## config.mk

```make
export PLATFORM = asap7
export DESIGN_NAME = hazard_unit
export DESIGN_NICKNAME = d
export VERILOG_FILES = /design/src/rtl/mips_defs.sv /design/src/rtl/md_counter.sv /design/src/rtl/hazard_unit.sv
export SDC_FILE = /design/constraint.sdc
export NUM_CORES = 1
export LEC_CHECK = 0
export BUFFER_PORTS_ARGS = -buffer_cell BUFx4_ASAP7_75t_R
export CELL_PAD_IN_SITES_DETAIL_PLACEMENT = 0
export CELL_PAD_IN_SITES_GLOBAL_PLACEMENT = 1
export CORE_AREA = 1 1 7.1 5.5
export CORNER = BC
export CTS_CLUSTER_SIZE = 30
export DETAILED_ROUTE_END_ITERATION = 8
export DIE_AREA = 0 0 8.1 6.5
export GPL_ROUTABILITY_DRIVEN = 1
export PLACE_DENSITY_LB_ADDON = 0.12
export SKIP_LAST_GASP = 1
export SYNTH_ARGS = -nofsm -noshare
export SYNTH_HDL_FRONTEND = slang
export SYNTH_SLANG_ARGS = --single-unit
export TNS_END_PERCENT = 10
```

## constraint.sdc

```tcl
# times in ps, capacitances in fF
create_clock -name clk -period 160 [get_ports clk]
set_clock_uncertainty 15 [all_clocks]
set_input_delay 16 -clock clk [delete_from_list [all_inputs] [get_ports clk]]
set_output_delay 16 -clock clk [all_outputs]
set_load 5 [all_outputs]
```

## src/rtl/mips_defs.sv

```systemverilog
// Shared MIPS core constants: register address width, $zero and default mul/div latencies.
package mips_defs;
  localparam int REG_W        = 5;
  localparam int MULT_LAT_DEF = 4;
  localparam int DIV_LAT_DEF  = 32;
  localparam int CNT_W_DEF    = 6;
  localparam logic [REG_W-1:0] REG_ZERO = '0;
endpackage

```

## src/rtl/md_counter.sv

```systemverilog
// Mul/div busy counter: loads the op latency on issue and counts down to the HI/LO write.
// Latency: busy from the cycle after issue; done pulses in the last busy cycle. No backpressure.
module md_counter #(
  parameter int MULT_LAT = 4,
  parameter int DIV_LAT  = 32,
  parameter int CNT_W    = 6
) (
  input  logic clk,
  input  logic rst,
  input  logic start,
  input  logic is_div,
  output logic busy,
  output logic done
);
  localparam logic [CNT_W-1:0] MULT_CNT = CNT_W'(MULT_LAT);
  localparam logic [CNT_W-1:0] DIV_CNT  = CNT_W'(DIV_LAT);
  localparam logic [CNT_W-1:0] ONE      = CNT_W'(1);

  logic [CNT_W-1:0] cnt;

  // An issue while already counting is ignored; the decode stall keeps it from happening.
  always_ff @(posedge clk) begin
    if (rst) begin
      cnt <= '0;
    end else if (start && cnt == '0) begin
      cnt <= is_div ? DIV_CNT : MULT_CNT;
    end else if (cnt != '0) begin
      cnt <= cnt - ONE;
    end
  end

  assign busy = !rst && (cnt != '0);
  assign done = !rst && (cnt == ONE);
endmodule

```

## src/rtl/hazard_unit.sv

```systemverilog
// Decode-stage interlock: load-use and HI/LO stalls, taken-branch IF flush; all outputs combinational.
// Branch redirect overrides any stall; the stalled ID instruction is re-evaluated the next cycle.
module hazard_unit
  import mips_defs::*;
#(
  parameter int MULT_LAT = MULT_LAT_DEF,
  parameter int DIV_LAT  = DIV_LAT_DEF,
  parameter int CNT_W    = CNT_W_DEF
) (
  input  logic             clk,
  input  logic             rst,
  input  logic [REG_W-1:0] ra_rs_id,
  input  logic [REG_W-1:0] ra_rt_id,
  input  logic             use_rs_id,
  input  logic             use_rt_id,
  input  logic [REG_W-1:0] ra_ex,
  input  logic             memread_ex,
  input  logic             md_start_ex,
  input  logic             md_div_ex,
  input  logic             md_op_id,
  input  logic             hilo_rd_id,
  input  logic             hilo_wr_id,
  input  logic             br_taken_ex,
  output logic             stall_if,
  output logic             stall_id,
  output logic             flush_if,
  output logic             flush_ex,
  output logic             md_busy,
  output logic             md_done
);
  logic lu;
  logic md;

  md_counter #(
    .MULT_LAT(MULT_LAT),
    .DIV_LAT (DIV_LAT),
    .CNT_W   (CNT_W)
  ) u_md_counter (
    .clk   (clk),
    .rst   (rst),
    .start (md_start_ex),
    .is_div(md_div_ex),
    .busy  (md_busy),
    .done  (md_done)
  );

  assign lu = memread_ex && (ra_ex != REG_ZERO) &&
              ((use_rs_id && ra_rs_id == ra_ex) || (use_rt_id && ra_rt_id == ra_ex));

  // An op issuing in EX this cycle counts as busy so a following HI/LO access waits.
  assign md = (md_op_id || hilo_rd_id || hilo_wr_id) && (md_busy || md_start_ex);

  always_comb begin
    stall_if = 1'b0;
    stall_id = 1'b0;
    flush_if = 1'b0;
    flush_ex = 1'b0;
    if (!rst) begin
      if (br_taken_ex) begin
        flush_if = 1'b1;
      end else if (lu || md) begin
        stall_if = 1'b1;
        stall_id = 1'b1;
        flush_ex = 1'b1;
      end
    end
  end
endmodule
```

==> results_dict.tcl, run 1 <==
set metrics [dict create \
    status "finished, violations left" \
    violations "setup timing" \
    dr.first_iter.drc_count 2 \
    cts_tree "built" \
    hpwl_um 155.3 \
    num_io_pins 32 \
    min_path_type "input port to flop" \
    setup_viol 5 \
    clkLatencyLatePin_ps 27 \
    relSlewSlack_pct 87.83 \
    first_pass_iters 4 \
    clock_sinks 6 \
    path_max_fanout 3 \
    crit_path_end_kind "output port" \
    grt_first_pass_wirelength_um 292 \
    slew_viol_final 0 \
    coreArea_um2 26.13 \
    cts.clk_slew.worst_paths_ps 10 \
    rsz0062_at_grt "true" \
    syn_area_per_cell_um2 0.1291 \
    fin_crit_sh_pct 123.7 \
    grt_pass1_vias 693 \
    fmax_ghz 5.051 \
    yosys_warnings 1 \
    dieArea_um2 52.65 \
    cts-root-buf "BUFx2" \
    ys_seq_area_share_pct 24.19 \
    synth-seq-cells 6 \
    ctsHtreeMaxLevel 1 \
    port-buffer-count 31 \
    powerDensity_nw_per_um2 40650 \
    routed_via_density 5.060 \
    worstPathArrival_ps 167 \
    cts-buffers-inserted 3 \
    holdPathStages 4 \
    fin_crit_ps 198.0 \
    layout-area-overhead-vs-synth_pct 76.40 \
    largest_reg_flops 6 \
    reg.largest.list "u_md_counter.cnt (6)" \
    dp.cells 126 \
    place_congestion 0.4627 \
    drc 0 \
    rows 16 \
    dpl-instance-area_um2 12.10 \
    num_vias 673 \
    start_util_pct 27.68 \
    die_x_um 8.100 \
    fillers 145 \
    syn_inst 56 \
    fp.dieH_um 6.500 \
    routed_wl_um 173 \
    max_slew.worst_pin.slew_ps 38.95 \
    cts.path.max_buffers 2 \
    fin_util_pct 48.83 \
    yosysTopAreaCell "DFFHQNx1" \
    overflow 0 \
    nets 128 \
    worstPathRequired_ps 129 \
    hold_slack_ps 10.12 \
    grt_max_degree 9 \
    drive_above_1_share_pct 73.27 \
    largest-register "u_md_counter.cnt" \
    p_leak_nw 9.378 \
    antennaDiodeCount 0 \
    final_hold_viol_count 0 \
    fin_area_um2 12.76 \
    final_cell_count_no_fill 133 \
    setup_slack_ps -37.98 \
    final_antenna_net_count 0 \
    crit_path_start_kind "flop" \
    crit_type "flop to output port" \
    grt_usage_pct 4.564 \
    synthTopCellsByArea "DFFHQNx1, XNOR2x2, OA21x2" \
    yosysTopAreaCellShare_pct 24.19 \
    wl_per_cell_um 1.301 \
    syn_nets 82 \
    syn_area_um2 7.232 \
    netlist-cell-type-count 23 \
    irDropWorstVdd_mv 8.330 \
    ff2ff_path_depth 5 \
    max_cap_viol_count 0 \
]
[worst max-delay path: stages (launching register included)]
cell      delay (ps)
DFFHQNx2          41
AND4x2            30
NAND2x2            7
OA211x2           22
AO21x2            23
BUFx6f            16
[stage by stage]
stage | power (mW) | setup TNS [ps] | worst slack (ps)
floorplan | 0.3282 | -71.31 | -28.56
global placement | 0.4489 | -38.72 | -12.91
detailed placement | 0.4481 | -41.80 | -13.98
CTS | 0.5217 | -176.0 | -39.58
global route | 0.5378 | -192.2 | -42.91
finish | 0.5186 | -168.1 | -37.98
[path summary, 6_finish.rpt]
kind	from	endpoint	slack [ps]
setup / recovery	u_md_counter.cnt[2]$_SDFFE_PP0P_	stall_if	-38
hold / removal	rst	u_md_counter.cnt[1]$_SDFFE_PP0P_	10
setup reg to reg	u_md_counter.cnt[2]$_SDFFE_PP0P_	u_md_counter.cnt[2]$_SDFFE_PP0P_	5
hold reg to reg	u_md_counter.cnt[0]$_SDFFE_PP0P_	u_md_counter.cnt[0]$_SDFFE_PP0P_	40
[final cells by class]
cell class | instances | area, um2 | area share, %
timing repair buffer | 43 | 4.374 | 34.29
inverter | 4 | 0.1750 | 1.371
sequential | 6 | 1.764 | 13.83
tap | 32 | 0.9331 | 7.314
clock buffer | 4 | 0.2916 | 2.286
multi-input combinational | 44 | 5.220 | 40.91
[repair_timing]
action                                  in CTS  in global routing
pin swaps                                    2                  1
hold buffers                                 2                  0
setup buffers                                1                  0
endpoints found under the setup margin       5                  5
resized for setup                            6                  0
hold endpoints to repair                     1                  0
gates cloned                                 0                  0
[cell families (layout without fill, tap and decap cells)]
kind of cell	count (synthesis)	after routing	synth area share [%]
AND/OR/NAND/NOR	22	22	31.25
AO/OA/AOI/OAI	12	12	17.94
XOR/XNOR	10	10	22.18
flip-flops	6	6	24.19
buffers and inverters	6	51	4.435
[report_power, final]
group          total (mW)  internal (mW)  switching, mW
clock              0.0559         0.0329         0.0231
combinational       0.358          0.215          0.143
sequential          0.105         0.0936         0.0114
total               0.519          0.341          0.177
[synthesized netlist by cell type]
master	n
AND2x2	4
OR3x1	1
AND5x1	1
BUFx2	2
AO21x2	1
INVx1	4
AND2x4	1
OA21x2	4
DFFHQNx1	6
OR2x4	1
NOR2x1	3
NAND2x1	2
OR5x1	1
AO21x1	1
OAI21x1	1
AND3x1	3
AND4x2	1
AOI21x1	2
AO32x1	1
OA211x2	2
AND3x4	1
AND4x1	3
XNOR2x2	10
[layer usage]
metal | track usage (%) | vias to the layer above | routed length [um]
M2 | 9.819 | 309 | 70
M5 | 3.735 | 0 | 22
M4 | 1.866 | 26 | 13
M3 | 7.447 | 52 | 66
M1 | - | 286 | -
M7 | 0 | - | 0
M6 | 0 | 0 | 0
[cells in the final DEF, fill, tap and decap left out]
master / instances
OR2x4: 1
OR3x1: 1
DFFHQNx1: 5
AND2x2: 4
NAND2x2: 1
AND4x1: 3
AO21x2: 1
OA211x2: 2
NAND2x1: 1
BUFx2: 6
AND2x4: 1
OA21x2: 4
BUFx4: 28
AND3x1: 3
OAI21x1: 1
AND4x2: 1
BUFx3: 9
BUFx6f: 4
AND3x4: 1
AO32x1: 1
OR5x1: 1
INVx1: 4
DFFHQNx2: 1
AND5x1: 1
AO21x1: 1
AOI21x1: 2
XNOR2x2: 10
NOR2x1: 3
(Power assumes the default switching activity.)
==> inputs of run 2 (changes only) <==
CORE_AREA = 1 1 7.6 5.8   (was 1 1 7.1 5.5)
DIE_AREA = 0 0 8.6 6.8   (was 0 0 8.1 6.5)
==> run 2 against run 1 <==
  * The run still ends with setup timing unresolved
  * Power fell by 6.5%
  * Highest routed layer unchanged
  * Sequential share of layout area grew 0.29 points
  * Clock power down 1%
  * Clock-buffer cell count did not move
  * Critical path type unchanged
==> results_dict.tcl, run 2 (synthesis gave the netlist of run 1 again) <==
set metrics [dict create \
    status "finished, violations left" \
    violations "setup timing" \
    reg.largest.list "u_md_counter.cnt (6)" \
    max_cap_viol_count 0 \
    fin_crit_ps 199.1 \
    fp.dieH_um 6.800 \
    clock_sinks 6 \
    crit_type "flop to output port" \
    irDropWorstVdd_mv 8.425 \
    grt_first_pass_wirelength_um 318 \
    crit_path_start_kind "flop" \
    port-buffer-count 31 \
    final_cell_mix "BUFx4, XNOR2x2, BUFx3, BUFx2, DFFHQNx1" \
    ctsHtreeMaxLevel 1 \
    final_antenna_net_count 0 \
    overflow 0 \
    max_slew.worst_pin.slew_ps 38.18 \
    final_hold_viol_count 0 \
    first_pass_iters 2 \
    start_util_pct 24.11 \
    clkLatencyLatePin_ps 27 \
    cts-buffers-inserted 3 \
    dr.first_iter.drc_count 7 \
    slew_viol_final 0 \
    antennaDiodeCount 0 \
    relSlewSlack_pct 88.07 \
    num_vias 676 \
    fin_crit_sh_pct 124.5 \
    drc 0 \
    worstPathRequired_ps 129 \
    cts.clk_slew.worst_paths_ps 11 \
    hpwl_um 160 \
    rsz0062_at_grt "true" \
    path_max_fanout 3 \
    wl_m4_um 16 \
    num_io_pins 32 \
    min_path_type "input port to flop" \
    dp.cells 127 \
    cts.path.max_buffers 2 \
    place_congestion 0.4764 \
    p_leak_nw 9.021 \
    routed_via_density 5.083 \
    setup_slack_ps -39.13 \
    grt_pass1_vias 783 \
    nets 126 \
    largest-register "u_md_counter.cnt" \
    cts-root-buf "BUFx2" \
    setup_viol 5 \
    dieArea_um2 58.48 \
    grt_max_degree 9 \
    drive_above_1_share_pct 72.73 \
    crit_slowest_cell "DFFHQNx2" \
    cts_tree "built" \
    max_stage_delay_ps 41 \
    coreArea_um2 29.99 \
    rows 17 \
    hold_slack_ps 9.090 \
    wl_m2_um 70 \
    wl_per_cell_um 1.353 \
    worstPathArrival_ps 168 \
    cts_setup_buffers 0 \
    crit_path_end_kind "output port" \
    critical_path.cell_chain "AND4x2, NAND2x2, OA211x2, AO21x2, BUFx4f" \
    final_cell_count_no_fill 133 \
    m3_length_um 68 \
    powerDensity_nw_per_um2 38820 \
    final_common_cell "BUFx4" \
    routed_wl_um 180 \
    die_x_um 8.600 \
    grt_usage_pct 4.525 \
    largest_reg_flops 6 \
    layout-area-overhead-vs-synth_pct 72.78 \
    fmax_ghz 5.022 \
]
==> run 2: path summary, 6_finish.rpt <==
path | startpoint | end | slack [ps] | cells after the start
max reg2reg | u_md_counter.cnt[1]$_SDFFE_PP0P_ | u_md_counter.cnt[5]$_SDFFE_PP0P_ | 3 | 4
max | u_md_counter.cnt[2]$_SDFFE_PP0P_ | stall_if | -39 | 5
min | rst | u_md_counter.cnt[1]$_SDFFE_PP0P_ | 9 | 4
min reg2reg | u_md_counter.cnt[0]$_SDFFE_PP0P_ | u_md_counter.cnt[0]$_SDFFE_PP0P_ | 40 | 2
==> run 2: routing by layer <==
metal | global-route usage (%) | vias to the layer above | share of wire (%)
M1 | - | 282 | -
M2 | 8.852 | 320 | 39
M3 | 7.438 | 48 | 38
M4 | 2.610 | 26 | 8.9
M5 | 3.778 | 0 | 13
M6 | 0 | 0 | 0
M7 | 0 | - | 0
==> run 2: report_power, final <==
part	internal, mW	total [mW]	switching [mW]	leakage (nW)
Combinational	0.187	0.325	0.138	7.83
Clock	0.0328	0.0552	0.0224	0.174
Sequential	0.0936	0.105	0.0112	1.01
==> run 2: layout make-up <==
class                      count  area (um2)
multi-input combinational     44       5.220
clock buffer                   4      0.2916
tap                           34      0.9914
timing repair buffer          41       4.053
inverter                       4      0.1750
fill                         151       17.50
sequential                     6       1.764
==> run 2: through the flow <==
stage	power (mW)	utilization (%)	setup TNS, ps	area (um2)	setup WS, ps
detailed placement	0.4311	40.06	-32.91	12.01	-11.02
floorplan	0.3282	-	-71.31	7.450	-28.56
global placement	0.4324	40.06	-29.90	12.01	-9.901
global route	0.5065	41.66	-201.8	12.50	-44.55
CTS	0.4882	41.66	-177.6	12.50	-39.57
finish	0.4850	41.66	-174.7	12.50	-39.13
==> run 2: repair_timing <==
item / in CTS / in global routing
endpoints found under the hold margin: 1 / 0
pin swaps: 0 / 0
endpoints found under the setup margin: 5 / 5
gates resized for setup: 3 / 0
hold buffers: 2 / 0
==> run 2: worst max-delay path, delay by kind of cell (launching register included) <==
kind	cells	cell delay (ps)
AOI/OAI and AO/OA	2	44
DFF	1	41
and+or+nand+nor	2	37
buffers and inverters	1	17
==> inputs of run 3 (changes only) <==
CORE_AREA = 1 1 7.1 5.5   (was 1 1 7.6 5.8)
DIE_AREA = 0 0 8.1 6.5   (was 0 0 8.6 6.8)
TNS_END_PERCENT = not set   (was 10)
==> run 3 against run 2 <==
  * The flow still finishes with violations (setup timing)
  * Core utilization grew 8.7 points
  * Non-clock buffer count grew 5
  * Power grew 15%
  * Clock power is essentially flat
  * Register-to-register slack lost 9.7 ps
  * Flip-flop and latch count is the same
  * Sequential share of layout area shrank 0.72 points
  * First-iteration DRC count shrank 43%
  * Routed wire length is the same
  * Cell area grew 5.4%
  * Critical path depth is the same
  * Via count grew 4.0%
  * Highest routed layer unchanged
==> results_dict.tcl, run 3 (synthesis gave the netlist of run 1 again) <==
set metrics [dict create \
    rows 16 \
    fp.dieH_um 6.500 \
    start_util_pct 27.68 \
    num_io_pins 32 \
    wl_per_cell_um 1.324 \
    max_cap_viol_count 0 \
    worstPathRequired_ps 129 \
    min_path_type "input port to flop" \
    setup_slack_ps -38.78 \
    p_comb_share_pct 71.2 \
    min_from "rst" \
    cts.path.max_buffers 2 \
    drive_above_1_share_pct 74.04 \
    slew_viol_final 0 \
    dieArea_um2 52.65 \
    fin_crit_ps 198.8 \
    worstPathArrival_ps 168 \
    grt_max_degree 9 \
    final_cell_count_no_fill 136 \
    routed_wl_um 180 \
    reg2reg_to "u_md_counter.cnt[2]$_SDFFE_PP0P_" \
    p_clk_share_pct 10.0 \
    switchingPower_mw 0.1869 \
    port-buffer-count 31 \
    final_cell_mix "BUFx4, BUFx3, XNOR2x2, BUFx2, BUFx6f" \
    violations "setup timing" \
    powerDensity_nw_per_um2 42250 \
    cts-buffers-inserted 3 \
    clkLatencyLatePin_ps 27 \
    status "finished, violations left" \
    drc 0 \
    irDropWorstVdd_mv 9.403 \
    rsz0062_at_grt "true" \
    first_pass_iters 2 \
    power.share.switching_pct 33.61 \
    layout-area-overhead-vs-synth_pct 82.05 \
    ctsHtreeMaxLevel 1 \
    overflow 0 \
    rr_startpoint "u_md_counter.cnt[2]$_SDFFE_PP0P_" \
    cts-root-buf "BUFx2" \
    final_antenna_net_count 0 \
    grt_first_pass_wirelength_um 300 \
    die_x_um 8.100 \
    hold_slack_ps 10.97 \
    relSlewSlack_pct 86.89 \
    grt_usage_pct 4.690 \
    final_hold_viol_count 0 \
    register_area_um2 1.764 \
    coreArea_um2 26.13 \
    hpwl_um 153.8 \
    final_common_cell "BUFx4" \
    fmax_ghz 5.031 \
    fin_crit_sh_pct 124.2 \
    dp.cells 126 \
    fillers 140 \
    critPathLaunch "u_md_counter.cnt[2]$_SDFFE_PP0P_" \
    p_leak_nw 9.915 \
    path_max_fanout 3 \
    num_vias 703 \
    p_total_mw 0.5562 \
    internal-power_mw 0.3693 \
    holdPathStages 4 \
    fin_area_um2 13.17 \
    cts.clk_slew.worst_paths_ps 11 \
    crit_path_start_kind "flop" \
    largest_reg_flops 6 \
    place_congestion 0.4620 \
    max_slew.worst_pin.slew_ps 41.95 \
    nets 131 \
    r2r_slack_ps -7 \
    ff2ff_path_depth 6 \
    crit_type "flop to output port" \
    dr.first_iter.drc_count 4 \
    largest-register "u_md_counter.cnt" \
    post-place-ws_ps -13.93 \
    setup_viol 6 \
    dpl-instance-area_um2 12.10 \
    p_seq_share_pct 18.9 \
    routed_via_density 5.169 \
    fin_util_pct 50.39 \
    min_to "u_md_counter.cnt[1]$_SDFFE_PP0P_" \
    antennaDiodeCount 0 \
    grt_pass1_vias 747 \
    crit_path_end_kind "output port" \
    clock_sinks 6 \
    reg.largest.list "u_md_counter.cnt (6)" \
    multi_input_area_um2 5.278 \
    finalSetupTns_ps -162.7 \
    cts_tree "built" \
]
==> run 3: cell types whose count changed in the layout (fill, tap and decap cells not counted), sizes merged <==
cell,change
BUF,+5
==> run 3: power groups by stage <==
stage | clock network [mW] | registers (mW) | logic [mW]
global route | 0.0594 | 0.105 | 0.411
finish | 0.0555 | 0.105 | 0.396
global placement | 0 | 0.107 | 0.342
CTS | 0.0561 | 0.105 | 0.395
detailed placement | 0 | 0.107 | 0.341
floorplan | 0 | 0.120 | 0.208
==> run 3: critical path: stages (launching register included) <==
cell and delay [ps]:
DFFHQNx2 41, AND4x2 30, NAND2x2 7, OA211x2 22
AO21x2 23, BUFx6f 16
==> run 3: how the worst max path moves through the flow <==
stage                to  slack (ps)  cells after the start
2_1_floorplan  stall_id         -29                      5
3_3_place_gp   stall_id         -13                      5
3_5_place_dp   flush_ex         -14                      5
4_1_cts        flush_ex         -40                      5
5_1_grt        flush_ex         -44                      5
6_report       flush_ex         -39                      5
==> run 3: routing by layer <==
metal	wire length [um]	track usage [%]	up-vias
M1	-	-	292
M2	73	9.540	345
M3	71	7.885	39
M4	12	2.022	27
M5	22	4.075	0
M6	0	0	0
M7	0	0	-
==> run 3: cell type report <==
cell class              count  share of cell area [%]
inverters                   4                   1.329
repair buffers             46                   35.88
clock buffers               4                   2.215
well taps                  32                   7.088
flip-flops and latches      6                   13.40
multi-input cells          44                   40.09
==> run 3: what timing repair did <==
item | CTS | global route
endpoints found under the hold margin | 1 | 0
endpoints found under the setup margin | 5 | 6
hold buffers | 2 | 0
pin swaps | 3 | 2
gates resized for setup | 11 | 0
setup buffers | 3 | 2
